===== config.mk =====
export PLATFORM = asap7
export DESIGN_NAME = nnz_row_issuer
export DESIGN_NICKNAME = d
export VERILOG_FILES = /design/src/rtl/nnz_row_issuer.sv
export SDC_FILE = /design/constraint.sdc
export NUM_CORES = 1
export LEC_CHECK = 0
export BUFFER_PORTS_ARGS = -buffer_cell BUFx4_ASAP7_75t_R
export CAP_MARGIN = 5
export CORE_MARGIN = 2
export CORE_UTILIZATION = 30
export CORNER = TC
export CTS_BUF_LIST = BUFx4_ASAP7_75t_R BUFx8_ASAP7_75t_R BUFx16f_ASAP7_75t_R
export DETAILED_ROUTE_END_ITERATION = 12
export HOLD_SLACK_MARGIN = 12.0
export SYNTH_ARGS = -nofsm -noshare
export SYNTH_HDL_FRONTEND = slang
export SYNTH_SLANG_ARGS = --single-unit

===== constraint.sdc =====
# times in ps, capacitances in fF
create_clock -name clk -period 440 [get_ports clk]
set_clock_uncertainty 15 [all_clocks]
set_input_delay 0 -clock clk [delete_from_list [all_inputs] [get_ports clk]]
set_output_delay 0 -clock clk [all_outputs]
set_load 0.5 [all_outputs]

===== src/rtl/nnz_row_issuer.sv =====
`timescale 1ns/1ps
// nnz_row_issuer
//   Streams CSR row pointers and issues one row per consecutive pointer pair,
//   together with a last-value prediction of that row's nonzero count. The
//   inspector's match result comes back FB_LAT cycles after each issue, and
//   every mismatch is counted.
//
// Ports
//   clk, reset        clock; synchronous active-low reset
//   start             begins a pass (accepted in IDLE or DONE)
//   rp_data/valid/last row-pointer stream; rp_ready is high in PRIME and ISSUE
//   offset1/offset2   row_ptr[i+1] / row_ptr[i] of the issued row
//   pred_out          predicted nnz for the issued row
//   issue_valid       the three outputs above carry a row this cycle
//   match             inspector result, sampled FB_LAT cycles after each issue
//   row_cnt           rows issued this pass (saturating)
//   mispred_cnt       match=0 feedback results this pass (saturating)
//   busy, done        pass in progress / pass complete
module nnz_row_issuer #(
   parameter int unsigned FB_LAT = 2,
   parameter int unsigned CNT_W  = 16
) (
   input  logic             clk,
   input  logic             reset,
   input  logic             start,
   input  logic [31:0]      rp_data,
   input  logic             rp_valid,
   input  logic             rp_last,
   output logic             rp_ready,
   output logic [31:0]      offset1,
   output logic [31:0]      offset2,
   output logic [31:0]      pred_out,
   output logic             issue_valid,
   input  logic             match,
   output logic [CNT_W-1:0] row_cnt,
   output logic [CNT_W-1:0] mispred_cnt,
   output logic             busy,
   output logic             done
);

   localparam logic [2:0] StIdle  = 3'd0;
   localparam logic [2:0] StPrime = 3'd1;
   localparam logic [2:0] StIssue = 3'd2;
   localparam logic [2:0] StDrain = 3'd3;
   localparam logic [2:0] StDone  = 3'd4;

   localparam logic [CNT_W-1:0] CntMax = {CNT_W{1'b1}};

   logic [2:0]        state_q, state_d;
   logic [31:0]       lo_q, lo_d;
   logic [31:0]       prev_nnz_q, prev_nnz_d;
   logic [31:0]       offset1_q, offset1_d;
   logic [31:0]       offset2_q, offset2_d;
   logic [31:0]       pred_q, pred_d;
   logic              issue_valid_q, issue_valid_d;
   // Bit i set: an issue happened i+1 cycles ago; the tail bit marks the
   // cycle whose match input belongs to a real row.
   logic [FB_LAT-1:0] track_q, track_d;
   logic [CNT_W-1:0]  row_cnt_q, row_cnt_d;
   logic [CNT_W-1:0]  mispred_cnt_q, mispred_cnt_d;

   always_comb begin
      state_d       = state_q;
      lo_d          = lo_q;
      prev_nnz_d    = prev_nnz_q;
      offset1_d     = offset1_q;
      offset2_d     = offset2_q;
      pred_d        = pred_q;
      issue_valid_d = 1'b0;
      row_cnt_d     = row_cnt_q;
      mispred_cnt_d = mispred_cnt_q;

      track_d    = track_q;
      track_d[0] = issue_valid_q;
      for (int unsigned i = 1; i < FB_LAT; i++) begin
         track_d[i] = track_q[i-1];
      end

      if (track_q[FB_LAT-1] && !match && (mispred_cnt_q != CntMax)) begin
         mispred_cnt_d = mispred_cnt_q + 1'b1;
      end

      case (state_q)
         StIdle, StDone: begin
            if (start) begin
               state_d       = StPrime;
               row_cnt_d     = '0;
               mispred_cnt_d = '0;
               prev_nnz_d    = '0;
            end
         end
         StPrime: begin
            if (rp_valid) begin
               lo_d    = rp_data;
               // A lone pointer describes an empty matrix: nothing to issue.
               state_d = rp_last ? StDrain : StIssue;
            end
         end
         StIssue: begin
            if (rp_valid) begin
               issue_valid_d = 1'b1;
               offset1_d     = rp_data;
               offset2_d     = lo_q;
               pred_d        = prev_nnz_q;
               lo_d          = rp_data;
               prev_nnz_d    = rp_data - lo_q;
               if (row_cnt_q != CntMax) begin
                  row_cnt_d = row_cnt_q + 1'b1;
               end
               if (rp_last) begin
                  state_d = StDrain;
               end
            end
         end
         StDrain: begin
            // issue_valid_q is the stage feeding the tracker, so it must be
            // empty too before the last feedback can be considered counted.
            if ((track_q == '0) && !issue_valid_q) begin
               state_d = StDone;
            end
         end
         default: state_d = StIdle;
      endcase
   end

   always_ff @(posedge clk) begin
      if (!reset) begin
         state_q       <= StIdle;
         lo_q          <= '0;
         prev_nnz_q    <= '0;
         offset1_q     <= '0;
         offset2_q     <= '0;
         pred_q        <= '0;
         issue_valid_q <= 1'b0;
         track_q       <= '0;
         row_cnt_q     <= '0;
         mispred_cnt_q <= '0;
      end else begin
         state_q       <= state_d;
         lo_q          <= lo_d;
         prev_nnz_q    <= prev_nnz_d;
         offset1_q     <= offset1_d;
         offset2_q     <= offset2_d;
         pred_q        <= pred_d;
         issue_valid_q <= issue_valid_d;
         track_q       <= track_d;
         row_cnt_q     <= row_cnt_d;
         mispred_cnt_q <= mispred_cnt_d;
      end
   end

   assign rp_ready    = (state_q == StPrime) || (state_q == StIssue);
   assign busy        = (state_q == StPrime) || (state_q == StIssue) || (state_q == StDrain);
   assign done        = (state_q == StDone);
   assign offset1     = offset1_q;
   assign offset2     = offset2_q;
   assign pred_out    = pred_q;
   assign issue_valid = issue_valid_q;
   assign row_cnt     = row_cnt_q;
   assign mispred_cnt = mispred_cnt_q;

endmodule

---- Yosys cells after proc, flatten, opt, wreduce, memory -nomap -nowiden ----
Cells that the tools add are included.
Widths: inputs -> output; s select.
word-level totals
  input port bits ......................... 38
  flip-flop bits (word level) ............. 198
  word-level logic and storage cells ...... 61
  output and inout port bits .............. 132
operators by class
  reductions and logical operators ........ 18
  add/sub/neg operators ................... 3
  muxes and demuxes ....................... 18
  equality and inequality tests ........... 12
operators by type and width
  operator               number
  $mux 16                6
  $mux 32                2
  $pmux 32 s2            1
  $add 16x1->16 const B  2
  $ne 16x16->1 const B   2
  $pmux 16 s2            1
  $sub 32x32->32         1
  $mux 3                 5
  $ne 2x2->1 const B     6
  $pmux 3 s4             1
  $eq 3x2->1 const B     2
  $reduce_and 2->1       3
  $reduce_and 5->1       1
  $reduce_and 4->1       1
  $reduce_or 2->1        2
  $eq 3x1->1 const B     1
  $eq 3x3->1 const B     1
  $logic_and 1x1->1      3
  $logic_not 3->1        1
  $reduce_and 3->1       1
  $logic_not 1->1        2
  $logic_not 2->1        1
  $logic_or 1x1->1       2
  $mux 1                 2
  $reduce_bool 2->1      1

---- Longest topological paths before layout ----
Gate-level depths: netlist of run 1.
  depth in word-level cells ............... 6
  mapped depth ............................ 10

---- Least setup slack after synthesis of run 1 ----
Ideal clock, no wire load.
  path kind ............................... reg2reg
  start point ............................. reg row_cnt_q[0] (netlist: row_cnt[0])
  end point ............................... reg row_cnt_q[6] (netlist: row_cnt[6])
  path slack .............................. 65.4 ps
  period minus slack after synthesis ...... 374.6 ps
  data arrival time ....................... 341.6 ps
  cell stages (with the launch flop) ...... 10
  required time ........................... 407.1 ps
  cells stage by stage .................... DFFHQNx1 -> OR3x2 -> OR4x1 -> OR3x1 -> OR5x1 -> AND2x4 -> BUFx12f -> OA21x2 -> NOR2x1 -> OA21x2
between the ends
  longest elaborated chain between the ends .. 4
  elaborated cells on any way between the ends .. 7
RTL lines
  item                    RTL line  text
  start, declared         59        logic [CNT_W-1:0] row_cnt_q, row_cnt_d;
  start signal, assigned  147       row_cnt_q <= row_cnt_d;
  $add 16x1->16           108       row_cnt_d = row_cnt_q + 1'b1;
  $mux 16                 107       if (row_cnt_q != CntMax) begin
  $mux 16                 100       if (rp_valid) begin
  $pmux 16 s2             83        case (state_q)
Several ways; a longest one is shown, not always the timed one. The select of a mux whose other input is x is not followed.
A chain may end at the register's enable or synchronous reset.

---- Worst setup path in the final report of run 1 ----
  start point ............................. reg row_cnt_q[2] (netlist: row_cnt[2])
  end point ............................... reg row_cnt_q[11] (netlist: row_cnt[11])
The elaborated chain is that of the path after synthesis.

==> results of run 1 <==
[how the worst min path moves through the flow]
stage | endpoint | cells after the start
floorplan | offset1[31] | 1
global placement | offset1[30] | 2
detailed placement | offset1[12] | 2
CTS | lo_q[16] | 6
global route | lo_q[1] | 6
finish | offset1[3] | 6
[worst max-delay path, stage by stage, from the launching register on]
cell and delay (ps):
DFFHQNx1 67, OR3x2 49, OR4x1 44, OR3x1 42, OR5x1 56, AND3x1 46
AND3x1 30, AO21x1 24, AND2x4 19
[metrics by stage]
step                       util  cell area, sq um  hold WS (ps)  std cells
final                     0.385               190          17.5       1679
after floorplan               -               151          4.40       1177
after global placement    0.341               169          32.6       1451
after detailed placement  0.341               169          32.7       1451
after CTS                 0.385               190          12.0       1679
after global routing      0.385               190          16.0       1679
[layer usage]
layer | track usage | share of wire
M7 | 0 | 0
M6 | 0 | 0
M5 | 0.0225 | 0.035
M4 | 0.0272 | 0.088
M3 | 0.133 | 0.47
M2 | 0.154 | 0.41
[registers in the layout, indices dropped and copies added (netlist names)]
signal       flops
lo_q            32
offset1         32
offset2         32
pred_out        32
prev_nnz_q      32
mispred_cnt     16
row_cnt         16
state_q          3
track_q          2
issue_valid      1
[where the power goes]
part	switching (W)	internal, W	leakage, nW	total, W
logic	0.000485	0.000593	137	0.00108
clock network	0.000225	0.000311	10.7	0.000536
registers	0.0000955	0.000734	43.8	0.000830
[area by class of cell]
class                   count  area [sq um]
fillers                  2353           305
multi-input cells         742          80.1
flip-flops and latches    198          57.7
repair buffers            384          33.3
inverters                 159          6.95
clock buffers              22          6.33
well taps                 164          4.78
clock inverters            10          1.18
[cells by family after synthesis]
| logic type | count (synthesis) |
|---|---|
| compound gates | 360 |
| xor+xnor | 61 |
| fa+ha+maj | 14 |
| buf+inv | 237 |
| flops | 198 |
| simple gates | 307 |
[what timing repair did]
item | CTS | global route
setup buffers | 0 | 0
hold buffers | 196 | 0
hold endpoints to repair | 138 | 0
[cell usage in the layout, fill, tap and decap left out, types with 5 or more instances in the layout]
| cell | instances |
|---|---|
| XNOR2x2 | 23 |
| OR3x1 | 18 |
| OAI21x1 | 9 |
| AO32x1 | 14 |
| AND4x1 | 19 |
| XOR2x2 | 35 |
| NAND2x1 | 91 |
| OAI22x1 | 16 |
| BUFx4 | 169 |
| OR4x1 | 9 |
| INVx1 | 159 |
| NOR2x1 | 25 |
| INVx2 | 5 |
| BUFx2 | 196 |
| BUFx8 | 5 |
| DFFHQNx1 | 198 |
| AO221x1 | 13 |
| OA211x2 | 147 |
| AND3x1 | 38 |
| AOI21x1 | 11 |
| OA21x2 | 34 |
| BUFx16f | 17 |
| BUFx3 | 18 |
| OA31x2 | 6 |
| AND2x2 | 79 |
| AO21x1 | 98 |
| MAJx2 | 13 |
| OR2x2 | 20 |
==> metrics, run 1 <==
GR Overflow Total 0; most frequent cell after synthesis DFFHQNx1; Setup Slack @ Placement 48.1 ps; number of DRC markers in iteration 0 257; top cells by count, synth DFFHQNx1 (198), INVx1 (159), OA211x2 (147), AO21x1 (98), NAND2x1 (91); die area 698 sq um; Core Area 495 sq um; largest family of logic cells by synthesized area compound AO/OA/AOI/OAI gates; Post-DRT Antenna Nets 0; count of final hold-check violations 0; setup slack, reg-to-reg 38 ps; fin nets 1541; post-synth top area share 0.383; hpwl dp 2800 microns; M2 wire length 1650 microns; number of remaining DRC errors 0; DR WL/cell 2.38 microns; die width 26.4 microns; status complete, no violations; FF+latch count, synth 198; Max Cap Viol 0; num rows 82; Mapped Area 151 sq um; unrepaired setup endpoints after global routing false; PostCTS Resize Cnt 0; hold path startpoint rp_data[3]; Post-Syn Nets 1216; Ports 170; critical path peak fanout 11; Power Density 12800 nW/um^2; TritonCTS clock tree done; critical path endpoint row_cnt[11]; Via-to-Cell Ratio 7.06; Main synth FF type DFFHQNx1; total power 0.00244 W; Worst EP required 501 ps; Crit. End Element register; M3 wire len 1870 microns; Syn Inst Count 1177; Critical Path AT 463 ps; IO Port Bufs 169; # diodes 0; Final Max Slew Viols 0; hold crit path type in2reg; xor and xnor area share after synthesis 0.0652; Cell variety after synth 42; final setup margin 37.8 ps; gr usage total 0.0688; sequential-to-total area share from yosys stat 0.383; worst-skew pair later-pin latency 83 ps; clk root buf BUFx8; Slew headroom 0.570; fmax 2.49 GHz; Tcrit/Tclk final 0.914; # clock sinks 198; area grow syn2layout 26.3%; Die Y 26.4 microns; Synth Warn # 1; Bufs on Longest Clock Path 2; Fin Setup TNS 0 ps; area share of fa/ha/maj cells after synthesis 0.0127; Reg-to-Reg Start row_cnt[2]; Initial Util 0.305; setup violators final 0; Peak VDD IR 3.32 mV; share of layout cells above drive strength 1 0.517; number of global-route vias before repair 10800; Simple-Gate Fraction of Synth Area 0.184; Worst-Margin Slew 137 ps; Final min period 402 ps; Synth Area per Inst 0.128 sq um; Reg2Reg Depth 8; main area contributors after synthesis DFFHQNx1 (38%), OA211x2 (11%), AO21x1 (5.7%); worst setup path start row_cnt[2]; final wirelength 4000 microns; fraction of registers with async set/reset 0; Leak 191 nW; Vias 11900; CTS clk-pin slew, worst paths 14 ps; global-route wire length before repair 6060 microns; WL M4 351 microns; CTS buffer count 17; compound-gate portion of the synthesized area 0.270; H-tree lvl count 4; TritonRoute pass-1 iters 4; critical path class reg2reg; R2R Path End row_cnt[11]; GPL Wtd Cong 0.548; largest net degree at the start of global routing 63; critical path launch point type register; cell taking the most area after synthesis DFFHQNx1
Power figures use the tool's default switching activity.
==> run 2, diff against run 1 <==
clock period = 400 ps   (was 440 ps; I/O delays follow)
==> run 2 against run 1 <==
Register-to-register slack got worse by 23 ps. Critical path type unchanged. Sequential power rose by 8.0%. Final area rose by 0.61%.
==> metrics, run 2 (same netlist as run 1, synthesis figures left out) <==
setup slack, reg-to-reg 15 ps; final setup margin 14.9 ps; worst-skew pair later-pin latency 85 ps; critical path launch point type register; Setup Slack @ Placement 12.9 ps; global-route wire length before repair 6130 microns; Die Y 26.4 microns; Int Power 0.00181 W; GR Overflow Total 0; # diodes 0; most frequent cells in the layout DFFHQNx1 (198), BUFx2 (185), BUFx4 (169), INVx1 (159), OA211x2 (147); Clock Power Share 0.225; share of total power in sequential cells 0.329; number of remaining DRC errors 0; setup violators final 0; Reg2Reg Depth 10; hold crit path type in2reg; fmax 2.60 GHz; PostCTS Resize Cnt 0; H-tree lvl count 4; TritonRoute pass-1 iters 4; critical path peak fanout 3; Vias 11900; hpwl dp 2810 microns; Logic pwr share 0.445; Peak VDD IR 3.63 mV; CTS buffer count 17; Final Max Slew Viols 0; R2R Path End prev_nnz_q[24]; Tcrit/Tclk final 0.963; largest net degree at the start of global routing 117; share of layout cells above drive strength 1 0.519; # Post-CTS Setup Buffers 0; status complete, no violations; TritonCTS clock tree done; fin nets 1547; Worst-Margin Slew 174 ps; DR WL/cell 2.41 microns; gr usage total 0.0696; num rows 82; die width 26.4 microns; GPL Wtd Cong 0.551; area grow syn2layout 27.0%; Fin Setup TNS 0 ps; M2 wire length 1630 microns; Net Switching 0.000910 W; final wirelength 4060 microns; WHS Endpoint lo_q[31]; Power Density 14200 nW/um^2; hold path startpoint rp_data[31]; clk root buf BUFx8; CTS clk-pin slew, worst paths 16 ps; Crit. End Element register; Core Area 495 sq um; Via-to-Cell Ratio 7.06; most common cell after layout, fill and taps aside DFFHQNx1; WHS 15.1 ps; Max Cap Viol 0; WHS Path Cells 6; Critical Path AT 437 ps; Bufs on Longest Clock Path 2; WL M4 387 microns; Final min period 385 ps; Slew headroom 0.455; IO Port Bufs 169; Leak 195 nW; number of global-route vias before repair 11000; critical path class reg2reg; unrepaired setup endpoints after global routing false; number of DRC markers in iteration 0 219; Ports 170; Post-DRT Antenna Nets 0; switching share of total power 0.335; die area 698 sq um; M3 wire len 1930 microns; worst setup path start lo_q[1]; count of final hold-check violations 0; Reg-to-Reg Start lo_q[1]; Worst EP required 452 ps; # clock sinks 198; Initial Util 0.305
[run 2: through the flow]
step           std cells  cell area [sq um]  total power [W]   util
2_1_floorplan       1177                151          0.00184      -
3_3_place_gp        1468                170          0.00207  0.344
3_5_place_dp        1468                170          0.00208  0.344
4_1_cts             1685                192          0.00273  0.387
5_1_grt             1685                192          0.00281  0.387
6_report            1685                192          0.00272  0.387
[run 2: power groups by stage]
stage          Sequential (W)  Clock (W)  Combinational [W]
2_1_floorplan        0.000891          0           0.000947
3_3_place_gp         0.000915          0            0.00116
3_5_place_dp         0.000916          0            0.00116
4_1_cts              0.000896   0.000619            0.00122
5_1_grt              0.000903   0.000637            0.00127
6_report             0.000896   0.000613            0.00121
[run 2: worst max-delay path: stages (launching register included)]
cell and delay (ps):
DFFHQNx1 57, INVx1 26, FAx1 30, MAJx2 38
AO221x1 38, AND3x1 23, OR2x2 25, AO21x1 26
AO221x1 32, XOR2x2 33, AO32x1 23
[run 2: repair_timing]
action	in CTS	in global routing
hold buffers	185	0
endpoints found under the setup margin	0	1
endpoints found under the hold margin	159	0
[run 2: final cells by class]
| type | instances | area [sq um] |
|---|---|---|
| clock buffers | 20 | 6.12 |
| multi-input cells | 742 | 80.1 |
| well taps | 164 | 4.78 |
| clock inverters | 12 | 1.69 |
| repair buffers | 390 | 34.1 |
| fillers | 2365 | 303 |
| inverters | 159 | 6.95 |
| flip-flops and latches | 198 | 57.7 |
[run 2: how the worst max path moves through the flow]
stage / endpoint / slack, ps / depth (start not counted)
global placement: prev_nnz_q[24] / 14 / 10
global route: prev_nnz_q[24] / 2 / 10
detailed placement: prev_nnz_q[24] / 13 / 10
CTS: prev_nnz_q[24] / 12 / 10
floorplan: row_cnt[6] / 25 / 9
finish: prev_nnz_q[24] / 15 / 10
[run 2: layer usage]
layer  share of wire  vias to the layer above  track usage
M1                 -                     4698            -
M2              0.40                     6510        0.152
M3              0.47                      579        0.138
M4             0.095                      102       0.0304
M5             0.029                        2       0.0184
M6                 0                        0            0
M7                 0                        -            0
==> run 3, diff against run 2 <==
MAX_ROUTING_LAYER = M5   (was default)
RECOVER_POWER = 25   (was default)
==> run 3 against run 2 <==
Power is 0.10% lower. Sequential cell count unchanged. Sequential share of layout area hardly changed. First-iteration DRC count grew 12%. Largest power group unchanged.
==> metrics, run 3 (same netlist as run 1, synthesis figures left out) <==
footprint of the multi-input gates 80.1 sq um; hold crit path type in2reg; critical path launch point type register; number of DRC markers in iteration 0 245; share of layout cells above drive strength 1 0.518; Bufs on Longest Clock Path 2; Final Max Slew Viols 0; most frequent cells in the layout DFFHQNx1 (198), BUFx2 (181), BUFx4 (171), INVx1 (159), OA211x2 (147); Worst-Margin Slew 146 ps; Int Power 0.00183 W; die width 26.4 microns; count of final hold-check violations 0; GR Overflow Total 0; Max Cap Viol 0; Clock Power Share 0.223; Finished Layout Cells 1682; switching share of total power 0.328; clk root buf BUFx8; Critical Path AT 434 ps; hpwl dp 2820 microns; CTS clk-pin slew, worst paths 15 ps; number of global-route vias before repair 10900; critical path peak fanout 3; # diodes 0; Buf+Inv Stages, Crit Path 1; Die Y 26.4 microns; largest net degree at the start of global routing 56; cell mode on critical path AO221x1; Initial Util 0.305; most common cell after layout, fill and taps aside DFFHQNx1; Slew headroom 0.543; fin nets 1545; H-tree lvl count 4; Vias 12000; final wirelength 4060 microns; Leak 194 nW; Via-to-Cell Ratio 7.10; area grow syn2layout 26.9%; CTS buffer count 17; fmax 2.61 GHz; die area 698 sq um; GPL Wtd Cong 0.595; M4 Resource Use GR 0.0286; status complete, no violations; Net Switching 0.000891 W; Peak VDD IR 4.21 mV; unrepaired setup endpoints after global routing false; critical-path cell list INVx1 > FAx1 > MAJx2 > AO221x1 > AND3x1 > OR2x2 > AO21x1 > AO221x1 > XOR2x2 > AO32x1; M2 Use GR 0.154; critical path class reg2reg; num rows 82; Worst EP required 451 ps; Post-DRT Antenna Nets 0; share of total power in sequential cells 0.330; FF+latch area 57.7 sq um; Logic pwr share 0.447; IO Port Bufs 169; WHS Path Cells 5; Critical Path Max Stage Delay 57 ps; # clock sinks 198; Fin Setup TNS 0 ps; global-route wire length before repair 6100 microns; Final min period 384 ps; number of remaining DRC errors 0; crit-path leading delay family compound AO/OA/AOI/OAI gates; Power Density 14200 nW/um^2; dpl cells 1469; grt peak-use layer M2; setup violators final 0; Reg2Reg Depth 10; Crit. End Element register; worst-skew pair later-pin latency 84 ps; Ports 170; Fill cells 2376; DR WL/cell 2.41 microns; TritonCTS clock tree done; gr usage total 0.0907; TritonRoute pass-1 iters 4; slowest CP cell DFFHQNx1; Tcrit/Tclk final 0.959; number of cells on the critical path 10; Core Area 495 sq um; M3 Use GR 0.138
[run 3: cell types whose count changed in the layout (fill, tap and decap cells not counted), moves of 2 or more]
| cell | delta |
|---|---|
| BUFx4 | +2 |
| BUFx3 | +3 |
| INVx6 | -4 |
| INVx2 | +2 |
| BUFx2 | -4 |
[run 3: through the flow]
step / setup slack, ps / total power (W) / util / hold slack (ps) / cell area (sq um)
2_1_floorplan: 25.4 / 0.00184 / - / 4.40 / 151
3_3_place_gp: 14.2 / 0.00207 / 0.344 / 32.4 / 170
3_5_place_dp: 11.9 / 0.00208 / 0.344 / 32.4 / 170
4_1_cts: 11.3 / 0.00273 / 0.386 / 12.4 / 191
5_1_grt: 3.86 / 0.00281 / 0.386 / 12.8 / 191
6_report: 16.4 / 0.00272 / 0.386 / 17.9 / 191
[run 3: layout make-up]
type,instances,area share
flip-flops and latches,198,0.302
repair buffers,388,0.177
clock inverters,8,0.00556
well taps,164,0.0250
inverters,159,0.0364
clock buffers,23,0.0348
multi-input cells,742,0.419
[run 3: final timing paths]
path / start / to / slack, ps
min reg2reg: track_q[0] / track_q[1] / 41
max reg2reg: lo_q[1] / prev_nnz_q[24] / 16
min: rp_valid / offset1[27] / 18
max: lo_q[1] / prev_nnz_q[24] / 16
[run 3: worst register-to-register path, stage by stage (launching register included)]
cell and delay [ps]:
DFFHQNx1 57, INVx1 25, FAx1 29, MAJx2 38
AO221x1 39, AND3x1 24, OR2x2 25, AO21x1 26
AO221x1 32, XOR2x2 33, AO32x1 23
[run 3: per-layer routing]
layer | part of all wire | wire length [microns]
M6 | 0 | 0
M5 | 0.027 | 111
M3 | 0.48 | 1930
M2 | 0.41 | 1670
M7 | 0 | 0
M4 | 0.085 | 344
[run 3: what timing repair did]
item | CTS | global route
hold buffers | 181 | 0
endpoints found under the setup margin | 0 | 2
endpoints found under the hold margin | 161 | 0
resized for setup | 0 | 0
setup buffers | 0 | 1
[run 3: power groups by stage]
stage | logic, W | registers (W) | clock network [W]
floorplan | 0.000947 | 0.000891 | 0
global placement | 0.00115 | 0.000915 | 0
detailed placement | 0.00116 | 0.000916 | 0
CTS | 0.00122 | 0.000897 | 0.000613
global route | 0.00127 | 0.000903 | 0.000633
finish | 0.00121 | 0.000896 | 0.000606
